===== src/rtl/nr_recip_pkg.sv =====
// nr_recip_pkg
//   Shared declarations for the Newton-Raphson reciprocal unit.
//   - state_t : FSM encoding (3 bits)
//   - ONE_FX / TWO_FX / THREE_FX : integer parts of the fixed-point
//     constants used by the iteration. Use to_fx() to place them on a
//     given fraction width.
//   - calc_qw() : quotient width (S1.FRAC_W -> FRAC_W+2 bits)
package nr_recip_pkg;

  typedef enum logic [2:0] {
    IDLE   = 3'd0,
    NORM   = 3'd1,
    ITER_A = 3'd2,
    ITER_B = 3'd3,
    SCALE  = 3'd4,
    DONE   = 3'd5
  } state_t;

  localparam int unsigned ONE_FX   = 1;
  localparam int unsigned TWO_FX   = 2;
  localparam int unsigned THREE_FX = 3;

  // Quotient and internal datapath width: sign/integer bit, one more
  // integer bit, then FRAC_W fraction bits.
  function automatic int calc_qw(input int frac_w);
    return frac_w + 2;
  endfunction

  // Integer constant expressed in U2.frac_w fixed point (64-bit carrier).
  function automatic logic [63:0] to_fx(input int unsigned ival, input int frac_w);
    return 64'(ival) << frac_w;
  endfunction

endpackage


===== src/rtl/nr_reciprocal_lead_one_norm.sv =====
// lead_one_norm
//   Combinational priority encoder and normaliser for the reciprocal unit.
//   Ports:
//     a       in  IN_W        unsigned magnitude of the divisor
//     p       out clog2(IN_W) index of the leading one (0 when a == 0)
//     m       out FRAC_W+2    a / 2^(p+1) in U2.FRAC_W, truncated; [0.5,1)
//     is_pow2 out 1           a is a non-zero power of two
module lead_one_norm #(
  parameter int IN_W   = 8,
  parameter int FRAC_W = 30
) (
  input  logic [IN_W-1:0]         a,
  output logic [$clog2(IN_W)-1:0] p,
  output logic [FRAC_W+1:0]       m,
  output logic                    is_pow2
);
  import nr_recip_pkg::*;

  localparam int PW = $clog2(IN_W);
  localparam int QW = calc_qw(FRAC_W);

  logic [PW:0] shamt;

  // Priority encoder: the highest set bit wins because later loop
  // iterations overwrite earlier ones.
  always_comb begin
    p = '0;
    for (int i = 0; i < IN_W; i++) begin
      if (a[i]) begin
        p = PW'(i);
      end
    end
  end

  assign shamt = {1'b0, p} + {{PW{1'b0}}, 1'b1};

  // a is placed above FRAC_W zero bits and shifted down by p+1. The result
  // is below 1.0, so everything above the low QW bits is zero and the
  // cast drops nothing but those zero bits.
  assign m = QW'({a, {FRAC_W{1'b0}}} >> shamt);

  // Exactly one bit set <=> a & (a-1) == 0 with a non-zero.
  assign is_pow2 = (a != '0) &&
                   ((a & (a - {{(IN_W-1){1'b0}}, 1'b1})) == '0);

endmodule


===== src/rtl/nr_reciprocal.sv =====
// nr_reciprocal
//   Newton-Raphson reciprocal: o_quotient ~= 2^FRAC_W / d in S1.FRAC_W.
//   The divisor is normalised to m in [0.5,1), 1/m is refined by ITER
//   Newton-Raphson passes from the seed 3-2m, then the result is shifted
//   back down by p+1 and negated for negative divisors. Powers of two skip
//   the iteration. A zero divisor saturates to max positive and sets o_div0.
//   Ports:
//     i_clk       in  1       clock, rising edge
//     i_rst_n     in  1       asynchronous active-low reset
//     i_valid     in  1       divisor present
//     o_ready     out 1       idle, divisor accepted on i_valid
//     i_divisor   in  IN_W    divisor (two's complement when SIGNED=1)
//     o_valid     out 1       quotient valid, held until i_ready
//     i_ready     in  1       downstream takes the quotient
//     o_quotient  out QW      S1.FRAC_W reciprocal
//     o_div0      out 1       divisor was zero (qualified by o_valid)
module nr_reciprocal #(
  parameter int IN_W   = 8,
  parameter int FRAC_W = 30,
  parameter int ITER   = 4,
  parameter int SIGNED = 1
) (
  input  logic              i_clk,
  input  logic              i_rst_n,
  input  logic              i_valid,
  output logic              o_ready,
  input  logic [IN_W-1:0]   i_divisor,
  output logic              o_valid,
  input  logic              i_ready,
  output logic [FRAC_W+1:0] o_quotient,
  output logic              o_div0
);
  import nr_recip_pkg::*;

  localparam int QW  = calc_qw(FRAC_W);
  localparam int PQW = 2 * QW;
  localparam int PW  = $clog2(IN_W);
  localparam int CW  = $clog2(ITER + 1);

  localparam logic [QW-1:0] TWO_C   = QW'(to_fx(TWO_FX, FRAC_W));
  localparam logic [QW-1:0] THREE_C = QW'(to_fx(THREE_FX, FRAC_W));
  localparam logic [QW-1:0] MAX_POS = {1'b0, {(QW-1){1'b1}}};
  localparam logic [QW-1:0] LSB_C   = QW'(1);

  state_t          state;
  logic [IN_W-1:0] div_r;
  logic            sign_r;
  logic [PW-1:0]   p_r;
  logic [QW-1:0]   m_r;
  logic [QW-1:0]   x_r;
  logic [QW-1:0]   t_r;
  logic [CW-1:0]   cnt_r;

  logic            sign_d;
  logic [IN_W-1:0] abs_d;
  logic [PW-1:0]   p_n;
  logic [QW-1:0]   m_n;
  logic            pow2_n;

  logic [QW-1:0]   mul_a;
  logic [PQW-1:0]  prod;
  logic [QW-1:0]   prod_fx;
  logic [PW:0]     scale_sh;
  logic [QW-1:0]   scaled;

  assign o_ready = (state == IDLE);

  // Magnitude of the latched divisor. -(-2^(IN_W-1)) wraps to 2^(IN_W-1),
  // which is the correct unsigned magnitude, so IN_W bits are enough.
  always_comb begin
    sign_d = (SIGNED != 0) && div_r[IN_W-1];
    abs_d  = div_r;
    if (sign_d) begin
      abs_d = (~div_r) + {{(IN_W-1){1'b0}}, 1'b1};
    end
  end

  lead_one_norm #(
    .IN_W   (IN_W),
    .FRAC_W (FRAC_W)
  ) u_norm (
    .a       (abs_d),
    .p       (p_n),
    .m       (m_n),
    .is_pow2 (pow2_n)
  );

  // Single shared multiplier: m*x in ITER_A, t*x in ITER_B. Operands are
  // widened first so the full product is kept before the fixed-point
  // rescale, which truncates.
  assign mul_a   = (state == ITER_B) ? t_r : m_r;
  assign prod    = PQW'(mul_a) * PQW'(x_r);
  assign prod_fx = QW'(prod >> FRAC_W);

  // Undo the normalisation: 1/d = (1/m) / 2^(p+1).
  assign scale_sh = {1'b0, p_r} + {{PW{1'b0}}, 1'b1};
  assign scaled   = x_r >> scale_sh;

  // Control and datapath registers. Outputs are registered and only
  // change when a result is produced (NORM for divide-by-zero, SCALE
  // otherwise); o_valid drops on the edge that hands the result off.
  always_ff @(posedge i_clk or negedge i_rst_n) begin
    if (!i_rst_n) begin
      state      <= IDLE;
      div_r      <= '0;
      sign_r     <= 1'b0;
      p_r        <= '0;
      m_r        <= '0;
      x_r        <= '0;
      t_r        <= '0;
      cnt_r      <= '0;
      o_valid    <= 1'b0;
      o_quotient <= '0;
      o_div0     <= 1'b0;
    end else begin
      case (state)
        IDLE: begin
          if (i_valid) begin
            div_r <= i_divisor;
            state <= NORM;
          end
        end

        NORM: begin
          sign_r <= sign_d;
          p_r    <= p_n;
          m_r    <= m_n;
          cnt_r  <= '0;
          if (abs_d == '0) begin
            o_quotient <= MAX_POS;
            o_div0     <= 1'b1;
            o_valid    <= 1'b1;
            state      <= DONE;
          end else if (pow2_n) begin
            x_r   <= TWO_C;
            state <= SCALE;
          end else begin
            // Seed 3 - 2m: m < 1 so the top bit of m is zero and the
            // doubling is an exact left shift.
            x_r   <= THREE_C - {m_n[QW-2:0], 1'b0};
            state <= ITER_A;
          end
        end

        ITER_A: begin
          t_r   <= TWO_C - prod_fx;
          state <= ITER_B;
        end

        ITER_B: begin
          x_r   <= prod_fx;
          cnt_r <= cnt_r + CW'(1);
          if (cnt_r == CW'(ITER - 1)) begin
            state <= SCALE;
          end else begin
            state <= ITER_A;
          end
        end

        SCALE: begin
          o_quotient <= sign_r ? ((~scaled) + LSB_C) : scaled;
          o_div0     <= 1'b0;
          o_valid    <= 1'b1;
          state      <= DONE;
        end

        DONE: begin
          if (i_ready) begin
            o_valid <= 1'b0;
            state   <= IDLE;
          end
        end

        default: begin
          state <= IDLE;
        end
      endcase
    end
  end

endmodule

===== config.mk =====
export PLATFORM = ihp-sg13g2
export DESIGN_NAME = nr_reciprocal
export DESIGN_NICKNAME = d
export VERILOG_FILES = /design/src/rtl/nr_recip_pkg.sv /design/src/rtl/nr_reciprocal_lead_one_norm.sv /design/src/rtl/nr_reciprocal.sv
export SDC_FILE = /design/constraint.sdc
export NUM_CORES = 2
export LEC_CHECK = 0
export ABC_AREA = 1
export ABC_CLOCK_PERIOD_IN_PS = 11950
export BUFFER_PORTS_ARGS = -buffer_cell sg13g2_buf_2
export CAP_MARGIN = 20
export CORE_UTILIZATION = 50
export CTS_CLUSTER_SIZE = 5
export DETAILED_ROUTE_END_ITERATION = 6
export GPL_TIMING_DRIVEN = 0
export PLACE_DENSITY = 0.62
export SKIP_LAST_GASP = 1
export SYNTH_ARGS = -nofsm -noshare
export SYNTH_HDL_FRONTEND = slang
export SYNTH_SLANG_ARGS = --single-unit

===== constraint.sdc =====
create_clock -name i_clk -period 11.95 [get_ports i_clk]
set_input_delay 1.195 -clock i_clk [delete_from_list [all_inputs] [get_ports i_clk]]
set_output_delay 1.195 -clock i_clk [all_outputs]
set_load 0.005 [all_outputs]

==> run metrics <==
initial drt markers 3507; total CTS buffers 49; Clock Latency Late Sink 300 ps; Synth Flop Type dfrbpq_1; Synth top area share 21.7%; detailed placer's ending HPWL 198 mm; crit path capture t_r[31]; routed length per placed instance 28.4 µm; Worst Hold Path Cells 2; gpl congestion 0.521; register area share after synthesis 7.57%; Syn-to-layout area delta 5.76%; CTS H-Tree Depth 5; post-synthesis instance area 79600 µm²; initial core utilization 50.4%; Via Count 48138; Worst Slack Setup Final 2570 ps; synthesized instance count 7532; reg-to-reg endpoint t_r[31]; xor/xnor cell area share of the yosys netlist 33.5%; Die Y 434 µm; WP data required 12110 ps; FF+latch area 6030 µm²; initial antenna violation count 2; worst hold slack 284 ps; critical path startpoint state[1]; # Taps 0; CTS-repair resized insts 0; Slowest-stage cell, CP nand3_1; Metal4 wire length 22.6 mm; Max Root-Sink Buffers 3; worst min path class reg2reg; final core utilization 53.3%; commonest non-fill, non-tap cell in the layout nand2_1; Clock Skew 14.1 ps; R2R Setup Slk 2570 ps; worst slack, placed 2830 ps; RSZ-0062 raised after global routing false; violated checks max-fanout violations; Final min period 9380 ps; synthesized-area fraction occupied by and/or/nand/nor cells 34.1%; Setup CP Type reg2reg; Multi-input gate area 65800 µm²; global-route wire length before repair 325 mm; Layout fillers 9840; syn avg cell area 10.6 µm²; CP max stage delay 500 ps; Crit. End Element flip-flop; Final ANT Viol Nets 0; CTS tree built; max_cap viols 0; core area 158000 µm²; max-slew violation count 0; I/O Buffers 46; startpoint types flip-flop; vias per inst 6.10; fin crit share 78.5%; post-synth top area cell xor2_1; Worst Tran Pin Value 620 ps; boundary pin count 47; TritonCTS Sinks 123; Synth Warn # 1; aggregate routed wire length 224 mm; clk slew on worst S/H paths 20 ps; Metal3 routed WL 89.9 mm; CTS Root Cell buf_16; Hold-fix buffers, CTS 0; Setup violations, final 0; commonest cells after routing, fill and taps aside nand2_1, xor2_1, nor2_1; # nets final 7906; Setup Buffers After CTS 0; DR DRC count 0; total congestion overflow 0; pins over their fanout limit 1; crit-path max FO 8; CP arrival 9540 ps; largest net degree at the start of global routing 17; Antenna diodes 0; FF+latch count, synth 123; syn_nets 7544; DR pass1 iterations 5; DIE WIDTH 434 µm; complex-gate fraction of the synthesized area 14.6%; gr usage total 15.0%; main combinational cell family by area after synthesis simple AND/OR/NAND/NOR gates; vias in the first global route 44347; top cells by area, synth xor2_1, xnor2_1, nand2_1, nor2_1, dfrbpq_1; slew margin rel. 75.3%; wire length on Metal2 111 mm; share of cells above drive strength 1 5.10%; status finished with violations; DIE AREA 188000 µm²; fmax 107 MHz; mux share of post-synthesis cell area 0.433%; setup tns final 0 ps; Register-to-Register Path Depth 64; Final Hold Fails 0; Synth cell types 36; FF-to-FF Start state[1]; Rows 105; most used cell, CP xor2_1
==> kinds of logic after synthesis <==
kind of cell	count (synthesis)
AO/OA/AOI/OAI	1145
AND/OR/NAND/NOR	3425
XOR/XNOR	1837
multiplexers	19
buffers and inverters	983
flip-flops	123
==> Yosys cell counts (all sizes together), types with 195 or more instances <==
cell type and n:
a21o 285, a21oi 409, and2 274, buf 388, inv 595, nand2 1321
nand2b 195, nand3 217, nor2 1110, nor2b 242, o21ai 350, xnor2 647
xor2 1190
==> stage by stage <==
step           area, µm²  std cells
6_report           84200       7897
3_3_place_gp       80000       7578
3_5_place_dp       82000       7843
2_1_floorplan      79600       7532
4_1_cts            84200       7897
5_1_grt            84200       7897
==> cell type report <==
| type | count | share of cell area, % |
|---|---|---|
| Multi-Input combinational cell | 6426 | 78.2 |
| Sequential cell | 123 | 7.15 |
| Buffer | 388 | 5.23 |
| Inverter | 595 | 4.00 |
| Timing Repair Buffer | 311 | 2.78 |
| Clock buffer | 49 | 2.64 |
| Clock inverter | 5 | 0.0323 |
==> how the worst min path moves through the flow <==
stage / startpoint / end / slack (ps)
2_1_floorplan: t_r[30] / t_r[30] / 270
3_3_place_gp: o_quotient[19] / o_quotient[19] / 280
3_5_place_dp: o_quotient[14] / o_quotient[14] / 280
4_1_cts: o_quotient[14] / o_quotient[14] / 290
5_1_grt: t_r[30] / t_r[30] / 300
6_report: o_quotient[19] / o_quotient[19] / 280
==> worst max-delay path, delay by kind of cell, from the launching register on <==
kind,cells,cell delay (ps)
and+or+nand+nor,28,3420
buffers and inverters,20,2950
xor gates and xnor gates,15,2580
AOI/OAI and AO/OA,1,60
DFF,1,180
==> registers in the layout, indices dropped and copies added (netlist names) <==
register and cells:
p_r 3, m_r 7, t_r 32, sign_r 1, o_valid 1, x_r 32
state 3, o_div0 1, o_quotient 32, div_r 8, cnt_r 3
==> metal layers <==
layer / track usage, % / vias up / share of wire, %
Metal5: 0.0431 / - / 0.20
Metal4: 2.03 / 33 / 10
Metal1: - / 24164 / -
Metal2: 37.7 / 21946 / 50
Metal3: 22.0 / 1995 / 40
Power is not shown: default switching activity piles up to over one toggle a cycle in this logic, so the estimate is an artifact.
